--- src/rtl/pc_fetch_unit.sv ---
// pc_fetch_unit: program counter and instruction-fetch stage.
// Fetches one 32-bit word per instruction over a req/ack handshake and holds it
// for the control unit. The next PC is chosen from the control unit's pcsource.
// When the PC_FETCH_PERF_EN macro is defined, the unit also has the
// retired_cnt and fetch_wait_cnt performance counters.
// AW is fixed at 32; the jump and branch arithmetic assume a 32-bit PC.
module pc_fetch_unit #(
    parameter logic [31:0] RESET_PC = 32'h0000_0000,
    parameter int          AW       = 32
) (
    input  logic          clock,
    input  logic          resetn,
    output logic          imem_req,
    output logic [AW-1:0] imem_addr,
    input  logic          imem_ack,
    input  logic [31:0]   imem_rdata,
    input  logic          stall,
    input  logic [1:0]    pcsource,
    output logic [31:0]   inst,
    output logic [11:0]   op,
    output logic          inst_valid,
    output logic [AW-1:0] pc,
    output logic [AW-1:0] pc4
`ifdef PC_FETCH_PERF_EN
    ,
    output logic [31:0]   retired_cnt,
    output logic [31:0]   fetch_wait_cnt
`endif
);

    typedef enum logic [1:0] {
        BOOT  = 2'd0,
        FETCH = 2'd1,
        ISSUE = 2'd2
    } state_t;

    state_t        state_reg;
    state_t        state_next;
    logic [AW-1:0] pc_reg;
    logic [AW-1:0] pc_next;
    logic [31:0]   inst_reg;
    logic [AW-1:0] pc4_val;
    logic [AW-1:0] branch_target;
    logic [AW-1:0] jump_target;
    logic [AW-1:0] sel_pc;
    logic          fetch_done;
    logic          issue_exit;

    // Handshake outputs are pure decodes of the state register. Because the
    // state register resets asynchronously, imem_req drops the moment reset
    // is asserted, even in the middle of a fetch.
    assign imem_req   = (state_reg == FETCH);
    assign inst_valid = (state_reg == ISSUE);
    assign imem_addr  = pc_reg;
    assign pc         = pc_reg;
    assign pc4        = pc4_val;
    assign inst       = inst_reg;
    // op is a slice of a register, so the control unit never sees it glitch.
    assign op         = {inst_reg[31:26], inst_reg[5:0]};

    assign fetch_done = (state_reg == FETCH) && imem_ack;
    assign issue_exit = (state_reg == ISSUE) && !stall;

    // Next-PC candidates. pc4 wraps naturally at 2^32.
    assign pc4_val       = pc_reg + AW'(4);
    assign branch_target = pc4_val + {{14{inst_reg[15]}}, inst_reg[15:0], 2'b00};
    assign jump_target   = {pc4_val[AW-1:AW-4], inst_reg[25:0], 2'b00};

    // Select the next PC from pcsource; the reserved code falls back to pc+4.
    always_comb begin
        sel_pc = pc4_val;
        case (pcsource)
            2'b01:   sel_pc = branch_target;
            2'b10:   sel_pc = jump_target;
            default: sel_pc = pc4_val;
        endcase
    end

    // Next-state and next-PC logic; pcsource matters only on the ISSUE exit.
    always_comb begin
        state_next = state_reg;
        pc_next    = pc_reg;
        case (state_reg)
            BOOT:  state_next = FETCH;
            FETCH: if (imem_ack) state_next = ISSUE;
            ISSUE: begin
                if (!stall) begin
                    state_next = FETCH;
                    pc_next    = sel_pc;
                end
            end
            default: state_next = BOOT;
        endcase
    end

    // State, PC and instruction registers.
    always_ff @(posedge clock or negedge resetn) begin
        if (!resetn) begin
            state_reg <= BOOT;
            pc_reg    <= RESET_PC[AW-1:0];
            inst_reg  <= 32'h0;
        end else begin
            state_reg <= state_next;
            pc_reg    <= pc_next;
            if (fetch_done) begin
                inst_reg <= imem_rdata;
            end
        end
    end

`ifdef PC_FETCH_PERF_EN
    logic [31:0] retired_cnt_reg;
    logic [31:0] fetch_wait_cnt_reg;

    assign retired_cnt    = retired_cnt_reg;
    assign fetch_wait_cnt = fetch_wait_cnt_reg;

    // Count retired instructions and memory wait cycles.
    always_ff @(posedge clock or negedge resetn) begin
        if (!resetn) begin
            retired_cnt_reg    <= 32'h0;
            fetch_wait_cnt_reg <= 32'h0;
        end else begin
            if (issue_exit) begin
                retired_cnt_reg <= retired_cnt_reg + 32'd1;
            end
            if ((state_reg == FETCH) && !imem_ack) begin
                fetch_wait_cnt_reg <= fetch_wait_cnt_reg + 32'd1;
            end
        end
    end
`else
    logic unused_perf;
    assign unused_perf = issue_exit;
`endif

endmodule

--- config.mk ---
export PLATFORM = ihp-sg13g2
export DESIGN_NAME = pc_fetch_unit
export DESIGN_NICKNAME = d
export VERILOG_FILES = /design/src/rtl/pc_fetch_unit.sv
export SDC_FILE = /design/constraint.sdc
export NUM_CORES = 1
export LEC_CHECK = 0
export ABC_AREA = 1
export BUFFER_PORTS_ARGS = -buffer_cell sg13g2_buf_4
export CAP_MARGIN = 20
export CORE_MARGIN = 20
export CORE_UTILIZATION = 30
export CTS_BUF_LIST = sg13g2_buf_8
export CTS_CLUSTER_DIAMETER = 50
export DETAILED_ROUTE_END_ITERATION = 12
export GPL_ROUTABILITY_DRIVEN = 0
export HOLD_SLACK_MARGIN = 0.06
export PLACE_DENSITY_LB_ADDON = 0.3
export SLEW_MARGIN = 30
export SYNTH_ARGS = -nofsm -noshare
export SYNTH_HDL_FRONTEND = slang
export SYNTH_SLANG_ARGS = --single-unit
--- constraint.sdc ---
create_clock -name clock -period 3.8 [get_ports clock]
set_input_delay 0.19 -clock clock [delete_from_list [all_inputs] [get_ports clock]]
set_output_delay 0.19 -clock clock [all_outputs]
set_load 0.1 [all_outputs]
==> metrics.md, run 1 <==
| Metric | Value |
|---|---|
| Hpwl dp | 17800 um |
| Placed Cells | 771 |
| WP data arrival | 3.20 ns |
| CTS Buf Count | 17 |
| Max-fanout violation count | 1 |
| CTS Root Cell | buf_8 |
| DRC Markers | 0 |
| Cells after Synth | 626 |
| Sw Ratio | between 50% and 60% |
| Internal | 3000 uW |
| Netlist Area Pre-Place | around 8200 um^2 |
| Hold Path End | inst[5] |
| R2R depth | 31 |
| Final wirelength | 21400 um |
| Dpl cell area | 10500 um^2 |
| Clk pin slew, worst setup/hold paths | 0.03 ns |
| Setup CP Type | reg -> out |
| CTS max path bufs | 2 |
| Starting DRT DRC Count | around 180 |
| Flop pwr share | a little under a quarter |
| Endpoints failing setup | 0 |
| Fill count | 1757 |
| Routed length per instance | 26.3 um |
| Number of global-route vias before repair | between 4k and 5k |
| Vias per cell | between 5 and 6 |
| Port buffer count | 173 |
| Storage cell area | 3140 um^2 |
| Worst-Margin Slew | 0.314 ns |
| Data required, critical path | 3.61 ns |
| Max reg flops | 32 |
| Final Non-Filler Cells | ~810 |
| Leak | ~1.0 uW |
| Reg2reg setup slack | 0.42 ns |
| Vias | approximately 4.5k |
| Ys Warns | 1 |
| Critical Path Start | imem_addr[2] |
| I/O pin count | 180 |
| Hold_buf cts | 0 |
| Hold path cells | 3 |
| Clock Latency Late Sink | around 0.23 ns |
| Area growth, synth to finish | 35.2% |
| Slowest stage delay, CP | 0.22 ns |
| Relative slew slack | 87.5% |
| Row count | between 40 and 50 |
| PD cells | 634 nW/um^2 |
| Nature of the critical path startpoint | flop |
| Fin. max-slew vios | 0 |
| Multi-input combinational cell area | between 4000 and 5000 um^2 |
| Maximum VDD drop | approximately 0.0054 V |
| Final worst path period need | around 3.4 ns |
| Global-route wire length before repair | 32600 um |
| Critical R2R Capture | imem_addr[31] |
| Reg2Reg Launch Point | imem_addr[2] |
| Post-layout power | 7030 uW |
| Synth unique cells | 27 |
| Die footprint | 42200 um^2 |
| Status | complete, but fails checks |
| Number of H-tree levels | 4 |
| Register area share after synthesis | about two fifths |
| Die H | 205 um |
| Initial Util | 30.6% |
| All-Layer GR Usage | 6.91% |
| Clock sink total | 64 |
| MaxCap Viol Count | 0 |
| Synthesized area per cell | 13.1 um^2 |
| CP max stage cell | dfrbpq_2 |
| Area of the core | 26800 um^2 |
| Largest net degree at the start of global routing | 17 |
| Failing checks | max-fanout violations |
| Synthesized flop and latch total | 64 |
| Skew final | 0.00397 ns |
| HP Start | imem_rdata[5] |
| Hold Worst Slack | 0.133 ns |
| Final Hold Viols | 0 |
| Max FO, Critical Path | 7 |
| Fin crit share | 89.1% |
| Unrepaired setup endpoints after global routing | false |
| Cell area after layout | 11100 um^2 |
| Logic pwr share | 69.5% |
| Detailed Routing Iterations Pass 1 | 4 |
| CTS tree | done |
| Endpoint class of the critical path | primary output |
| Routed Antenna Nets | 0 |
| Net Switching | roughly 4000 uW |
| Share of cells above drive strength 1 | between 20% and 30% |
| Most Frequent Cell on Critical Path | nor2_2 |
| Maximum clock rate | 295 MHz |
| Clock power share | 7.8% |
| Grt ovf | 0 |
| Initial antenna violation count | 0 |
| Final net count | 836 |
| Tap Cells | 0 |
| Die Span X | 205 um |
| Antenna Cells | 0 |
| Tightest Hold Check Type | in -> reg |
==> per-layer routing <==
metal / vias to the layer above / routed length [um] / track usage [%]
Metal4: 4 / 252 / 0
Metal1: 2423 / - / -
Metal2: 2031 / 11400 / 16.9
Metal3: 56 / 9660 / 11.3
Metal5: - / 12 / 0
==> worst max-delay path, delay by kind of cell, from the launching register on <==
kind,cells,cell delay [ns]
xor gates and xnor gates,1,0.18
DFF,1,0.22
and+or+nand+nor,22,2.25
buffers and inverters,3,0.32
==> cell families (layout without fill, tap and decap cells) <==
family	Yosys count	count (layout)	share of synthesized area [%]
mux	17	17	3.76
other cells	1	6	0.0884
compound gates	126	126	16.4
simple gates	217	217	22.5
flops	64	64	38.2
buf+inv	164	344	12.5
xor+xnor	37	37	6.54
==> cells in the final DEF (no fill, tap or decap), drive strengths merged <==
cell    count
nor2b       7
tielo       6
nor3        5
mux2       17
xnor2      35
xor2        2
dfrbpq     64
o21ai      26
nand2      79
a21oi      42
nand3      25
nand2b      4
inv       108
nand4       5
nand3b     11
a22oi      29
and2       10
or2         2
a221oi     25
buf       236
a21o        4
nor2       69
==> per-stage QoR <==
| step | utilization (%) | setup slack (ns) | TNS [ns] |
|---|---|---|---|
| floorplan | - | -0.208 | -0.613 |
| global placement | 39.2 | 0.428 | 0 |
| detailed placement | 39.2 | 0.355 | 0 |
| CTS | 41.0 | 0.235 | 0 |
| global route | 41.4 | 0.00539 | 0 |
| finish | 41.4 | 0.414 | 0 |
==> layout make-up <==
| type | instances | area share, % |
|---|---|---|
| Clock inverter | 15 | 0.736 |
| Multi-Input combinational cell | 397 | 36.5 |
| Timing Repair Buffer | 219 | 25.9 |
| Tie cell | 6 | 0.392 |
| Inverter | 93 | 4.56 |
| Clock buffer | 17 | 3.61 |
| Sequential cell | 64 | 28.3 |
==> Yosys cell counts <==
cell type | instances | area [um^2]
buf_2 | 1 | 9.07
a22oi_1 | 29 | 315
nand3_1 | 25 | 227
xnor2_1 | 35 | 508
o21ai_1 | 26 | 236
xor2_1 | 2 | 29.0
nand2_1 | 66 | 479
a21oi_1 | 42 | 381
nand2_2 | 13 | 142
nor2_2 | 9 | 98.0
nor2b_1 | 5 | 45.4
nor2b_2 | 2 | 25.4
and2_1 | 10 | 90.7
inv_1 | 93 | 506
a221oi_1 | 25 | 363
nand4_1 | 5 | 54.4
nor2_1 | 60 | 435
dfrbpq_1 | 64 | 3140
nor3_2 | 2 | 32.7
nand3b_1 | 11 | 140
or2_1 | 2 | 18.1
a21o_1 | 4 | 50.8
nor3_1 | 3 | 27.2
tielo | 1 | 7.26
buf_1 | 70 | 508
nand2b_1 | 4 | 36.3
mux2_1 | 17 | 308
==> how the worst max path moves through the flow <==
stage | to | cells after the start
2_1_floorplan | imem_addr[31] | 29
3_3_place_gp | imem_addr[30] | 30
3_5_place_dp | imem_addr[30] | 30
4_1_cts | pc4[30] | 24
5_1_grt | imem_addr[31] | 31
6_report | pc4[31] | 26
==> power by group through the flow <==
stage | combinational, uW | clock, uW | sequential [uW]
CTS | 4910 | 564 | 1610
global route | 5150 | 599 | 1640
finish | 4890 | 549 | 1590
detailed placement | 4900 | 0 | 1610
global placement | 4890 | 0 | 1610
floorplan | 2730 | 0 | 2590
==> what timing repair did <==
item / in CTS / in global routing
setup endpoints to repair: 0 / 6
endpoints found under the hold margin: 0 / 0
setup buffers: 0 / 8
resized for setup: 0 / 2
(Power assumes the default switching activity.)
==> inputs of run 2 (changes only) <==
Settings changed: CORE_UTILIZATION 30 to 45.
==> metrics.md, run 2 (synthesis gave the netlist of run 1 again) <==
| Metric | Value |
|---|---|
| Status | complete, but fails checks (unchanged) |
| Failing checks | max-fanout violations (unchanged) |
| Leak | 0.504 uW (was 1.05 uW) |
| Relative slew slack | 88.4% (was 87.5%) |
| Slowest stage delay, CP | 0.23 ns (was 0.22 ns) |
| Max FO, Critical Path | 7 (unchanged) |
| PD cells | 637 nW/um^2 (was 634 nW/um^2) |
| Endpoints failing setup | 0 (unchanged) |
| Endpoint class of the critical path | flop (was primary output) |
| Grt ovf | 0 (unchanged) |
| CTS tree | done (unchanged) |
| MaxCap Viol Count | 0 (unchanged) |
| Number of global-route vias before repair | 4616 (was 4755) |
| CTS max path bufs | 2 (unchanged) |
| Die footprint | 30600 um^2 (was 42200 um^2) |
| Final net count | 842 (was 836) |
| All-Layer GR Usage | 9.19% (was 6.91%) |
| Routed Antenna Nets | 0 (unchanged) |
| CTS Buf Count | 17 (unchanged) |
| Final wirelength | 21200 um (was 21400 um) |
| Tap Cells | 0 (unchanged) |
| Number of H-tree levels | 4 (unchanged) |
| Clock Latency Late Sink | 0.23 ns (about the same) |
| DRC Markers | 0 (unchanged) |
| Hpwl dp | 17300 um (was 17800 um) |
| Global-route wire length before repair | 32000 um (was 32600 um) |
| Most common library cell in the layout ignoring fill and taps | buf_4 (unchanged) |
| R2R depth | 29 (was 31) |
| Setup TNS | 0 ns (unchanged) |
| Fin crit share | 90.3% (was 89.1%) |
| Die Span X | 175 um (was 205 um) |
| Critical R2R Capture | imem_addr[31] (unchanged) |
| Maximum clock rate | 291 MHz (was 295 MHz) |
| Final worst path period need | 3.43 ns (was 3.39 ns) |
| Detailed Routing Iterations Pass 1 | 4 (unchanged) |
| Hold path cells | 3 (unchanged) |
| Unrepaired setup endpoints after global routing | false (unchanged) |
| Row count | 35 (was 43) |
| Clock sink total | 64 (unchanged) |
| Initial Util | 46.0% (was 30.6%) |
| I/O pin count | 180 (unchanged) |
| Final Hold Viols | 0 (unchanged) |
| WP data arrival | 3.54 ns (was 3.20 ns) |
| Die H | 175 um (was 205 um) |
| Worst-Margin Slew | 0.290 ns (was 0.314 ns) |
| Routed length per instance | 25.9 um (was 26.3 um) |
| Nature of the critical path startpoint | flop (unchanged) |
| Largest net degree at the start of global routing | 17 (unchanged) |
| Dpl cell area | 10500 um^2 (unchanged) |
| Hold Path End | inst[8] (was inst[5]) |
| Starting DRT DRC Count | 247 (was 183) |
| Cell area after layout | 11100 um^2 (about the same) |
| Antenna Cells | 0 (unchanged) |
| Max-fanout violation count | 1 (unchanged) |
| Data required, critical path | 3.91 ns (was 3.61 ns) |
| Initial antenna violation count | 0 (unchanged) |
| Reg2reg setup slack | 0.37 ns (was 0.42 ns) |
| Post-layout power | 7090 uW (was 7030 uW) |
| Port buffer count | 173 (unchanged) |
| Share of cells above drive strength 1 | 27.4% (was 27.6%) |
| Maximum VDD drop | 0.0211 V (was 0.00541 V) |
| Most frequent cells in the layout | buf_4, inv_1, nand2_1 (unchanged) |
| Critical Path Start | imem_addr[2] (unchanged) |
| Vias | 4722 (was 4514) |
| Setup CP Type | reg -> reg (was reg -> out) |
| CP max stage cell | dfrbpq_2 (unchanged) |
| Most Frequent Cell on Critical Path | nand2_2 (was nor2_2) |
| Clk pin slew, worst setup/hold paths | 0.03 ns (about the same) |
| Fin. max-slew vios | 0 (unchanged) |
| Hold Worst Slack | 0.138 ns (was 0.133 ns) |
| Util after Layout | 62.3% (was 41.4%) |
| Reg2Reg Launch Point | imem_addr[2] (unchanged) |
| Skew final | 0.00491 ns (was 0.00397 ns) |
| CTS Root Cell | buf_8 (unchanged) |
| Vias per cell | 5.78 (was 5.57) |
| Tightest Hold Check Type | in -> reg (unchanged) |
| Area of the core | 17800 um^2 (was 26800 um^2) |
| Max reg flops | 32 (unchanged) |
| Area growth, synth to finish | 35.5% (was 35.2%) |
| HP Start | imem_rdata[8] (was imem_rdata[5]) |
run 2: worst max path at each step:
stage	slack [ns]	endpoint
finish	0.37	imem_addr[31]
global route	0.04	imem_addr[31]
CTS	0.28	pc4[30]
detailed placement	0.36	imem_addr[31]
global placement	0.52	imem_addr[31]
floorplan	-0.21	imem_addr[31]
run 2: metrics by stage:
| stage | setup slack [ns] | cells |
|---|---|---|
| floorplan | -0.208 | 631 |
| global placement | 0.518 | 771 |
| detailed placement | 0.359 | 771 |
| CTS | 0.281 | 803 |
| global route | 0.0371 | 817 |
| finish | 0.367 | 817 |
run 2: power breakdown:
group / switching, uW / total [uW] / internal, uW
clock: 219 / 556 / 337
combinational: 3630 / 4940 / 1310
sequential: 235 / 1590 / 1360
total: 4080 / 7090 / 3000
run 2: routing by layer:
metal   routed length [um]  vias to the layer above  track usage (%)  part of all wire, %
Metal5                   0                        -                0                    0
Metal4                 734                        0            0.103                  3.5
Metal3                9220                      153             14.4                   44
Metal2               11200                     2130             23.4                   53
Metal1                   -                     2439                -                    -
run 2: area by class of cell:
| class | count | area (um^2) |
|---|---|---|
| inverters | 93 | 506 |
| clock inverters | 15 | 81.6 |
| fillers | 940 | 6730 |
| clock buffers | 17 | 401 |
| tie cells | 6 | 43.5 |
| multi-input cells | 397 | 4050 |
| repair buffers | 225 | 2890 |
| flip-flops and latches | 64 | 3140 |
run 2: what timing repair did:
item,in CTS,in global routing
setup buffers,0,14
hold buffers,0,0
gates resized for setup,0,0
endpoints found under the setup margin,0,5
run 2: worst max-delay path, delay by kind of cell, from the launching register on:
family | cells | cell delay, ns
simple gates | 25 | 2.47
xor+xnor | 3 | 0.52
flops | 1 | 0.23
compound gates | 1 | 0.09
==> inputs of run 3 (changes only) <==
Settings changed: CORE_UTILIZATION 45 to 35.
Clock period 3.8 ns to 3.99 ns, I/O delays scaled along.
==> metrics.md, run 3 (synthesis gave the netlist of run 1 again) <==
| Metric | Value |
|---|---|
| Worst-Margin Slew | 0.335 ns (was 0.290 ns) |
| Metal2 Wirelength | 11500 um (was 11200 um) |
| Die Span X | 193 um (was 175 um) |
| I/O pin count | 180 (unchanged) |
| Antenna Cells | 0 (unchanged) |
| Multi-input combinational cell area | 4050 um^2 (about the same) |
| Final wirelength | 21500 um (was 21200 um) |
| Routed wl Metal4 | 522 um (was 734 um) |
| Data required, critical path | 4.10 ns (was 3.91 ns) |
| CTS Buf Count | 17 (unchanged) |
| Vias per cell | 5.71 (was 5.78) |
| Logic pwr share | 69.6% (was 69.7%) |
| Max-fanout violation count | 1 (unchanged) |
| Skew final | 0.00296 ns (was 0.00491 ns) |
| Flop pwr share | 22.6% (was 22.5%) |
| Maximum VDD drop | 0.00705 V (was 0.0211 V) |
| MaxCap Viol Count | 0 (unchanged) |
| Most Frequent Cell on Critical Path | nand2_2 (unchanged) |
| Port buffer count | 173 (unchanged) |
| Die footprint | 37300 um^2 (was 30600 um^2) |
| Hold_buf cts | 0 (unchanged) |
| Post-layout power | 6710 uW (was 7090 uW) |
| PD cells | 610 nW/um^2 (was 637 nW/um^2) |
| Routed length per instance | 26.8 um (was 25.9 um) |
| Clock power share | 7.8% (was 7.9%) |
| Starting DRT DRC Count | 317 (was 247) |
| Fin. max-slew vios | 0 (unchanged) |
| Global-route wire length before repair | 33100 um (was 32000 um) |
| CP max stage cell | dfrbpq_2 (unchanged) |
| Grt ovf | 0 (unchanged) |
| CTS max path bufs | 2 (unchanged) |
| Storage cell area | 3140 um^2 (unchanged) |
| CTS tree | done (unchanged) |
| Routed Antenna Nets | 0 (unchanged) |
| Failing checks | max-fanout violations (unchanged) |
| Most frequent cells in the layout | buf_4, inv_1, nand2_1 (unchanged) |
| Dpl cell area | 10500 um^2 (about the same) |
| Internal | 2840 uW (was 3000 uW) |
| Net Switching | 3870 uW (was 4080 uW) |
| Tightest Hold Check Type | in -> reg (unchanged) |
| Final Hold Viols | 0 (unchanged) |
| Slowest stage delay, CP | 0.22 ns (was 0.23 ns) |
| Area growth, synth to finish | 34.1% (was 35.5%) |
| Most common library cell in the layout ignoring fill and taps | buf_4 (unchanged) |
| Final worst path period need | 3.54 ns (was 3.43 ns) |
| Clock sink total | 64 (unchanged) |
| Endpoints failing setup | 0 (unchanged) |
| Fin crit share | 88.7% (was 90.3%) |
| All-Layer GR Usage | 7.86% (was 9.19%) |
| Setup CP Type | reg -> reg (unchanged) |
| Share of cells above drive strength 1 | 27.5% (was 27.4%) |
| Fill count | 1402 (was 940) |
| Number of H-tree levels | 4 (unchanged) |
| Detailed Routing Iterations Pass 1 | 4 (unchanged) |
| Sw Ratio | 57.7% (was 57.6%) |
| PostCTS Resize Cnt | 0 (unchanged) |
| Area of the core | 22500 um^2 (was 17800 um^2) |
| Clock Latency Late Sink | 0.23 ns (about the same) |
| Final net count | 828 (was 842) |
| Hpwl dp | 18200 um (was 17300 um) |
| Clk pin slew, worst setup/hold paths | 0.03 ns (about the same) |
| Number of global-route vias before repair | 4825 (was 4616) |
| Unrepaired setup endpoints after global routing | false (unchanged) |
| Die H | 193 um (was 175 um) |
| Endpoint class of the critical path | flop (unchanged) |
| Leak | 0.780 uW (was 0.504 uW) |
| Largest net degree at the start of global routing | 17 (unchanged) |
| CTS Root Cell | buf_8 (unchanged) |
| Max reg flops | 32 (unchanged) |
| Cell area after layout | 11000 um^2 (was 11100 um^2) |
| Initial Util | 36.5% (was 46.0%) |
| Metal3 wire length | 9490 um (was 9220 um) |
| Tap Cells | 0 (unchanged) |
| Status | complete, but fails checks (unchanged) |
| WP data arrival | 3.65 ns (was 3.54 ns) |
| Initial antenna violation count | 0 (unchanged) |
| Maximum clock rate | 283 MHz (was 291 MHz) |
| Vias | 4589 (was 4722) |
| Postcts setup bufs | 0 (unchanged) |
| Relative slew slack | 86.6% (was 88.4%) |
| DRC Markers | 0 (unchanged) |
| Nature of the critical path startpoint | flop (unchanged) |
| Row count | 39 (was 35) |
| Max FO, Critical Path | 6 (was 7) |
==> run 3: worst paths after layout <==
| check | cells after the start | start | slack (ns) | endpoint |
|---|---|---|---|---|
| setup / recovery | 31 | imem_addr[3] | 0.45 | imem_addr[31] |
| hold / removal | 3 | imem_rdata[7] | 0.15 | inst[7] |
| setup reg to reg | 31 | imem_addr[3] | 0.45 | imem_addr[31] |
| hold reg to reg | 1 | inst[21] | 0.34 | inst[21] |
| max in group asynchronous | 5 | resetn | 2.86 | inst[21] |
| min in group asynchronous | 1 | resetn | 0.17 | inst[8] |
==> run 3: final cells by class <==
| type | instances | area share, % |
|---|---|---|
| clock inverter | 15 | 0.742 |
| inverter | 93 | 4.60 |
| tie | 6 | 0.396 |
| sequential | 64 | 28.5 |
| clock buffer | 17 | 3.64 |
| timing repair buffer | 211 | 25.3 |
| multi-input combinational | 397 | 36.8 |
==> run 3: metal layers <==
layer | track usage [%] | up-vias | part of all wire [%]
Metal1 | - | 2403 | -
Metal3 | 12.4 | 92 | 44
Metal4 | 0.0121 | 4 | 2.4
Metal5 | 0 | - | 0.065
Metal2 | 19.8 | 2090 | 53
==> run 3: critical path: cells and delay by family (launching register included) <==
kind / cells / cell delay [ns]
XOR/XNOR: 2 / 0.22
AO/OA/AOI/OAI: 2 / 0.28
buffers and inverters: 1 / 0.05
AND/OR/NAND/NOR: 26 / 2.64
flip-flops: 1 / 0.22
==> run 3: metrics by stage <==
stage                     TNS [ns]  setup WS, ns  std cells  utilization (%)  hold slack (ns)
after floorplan            -0.0184       -0.0184        631                -            0.297
after global placement           0         0.668        771             46.8            0.315
after detailed placement         0         0.496        771             46.8            0.329
after CTS                        0         0.480        803             48.9            0.128
after global routing             0         0.118        803             48.9            0.127
final                            0         0.451        803             48.9            0.146
==> run 3: power by group through the flow <==
stage | Sequential (uW) | Combinational [uW] | Clock, uW
floorplan | 2470 | 2590 | 0
global placement | 1520 | 4630 | 0
detailed placement | 1530 | 4680 | 0
CTS | 1530 | 4690 | 535
global route | 1560 | 4900 | 563
finish | 1520 | 4670 | 523
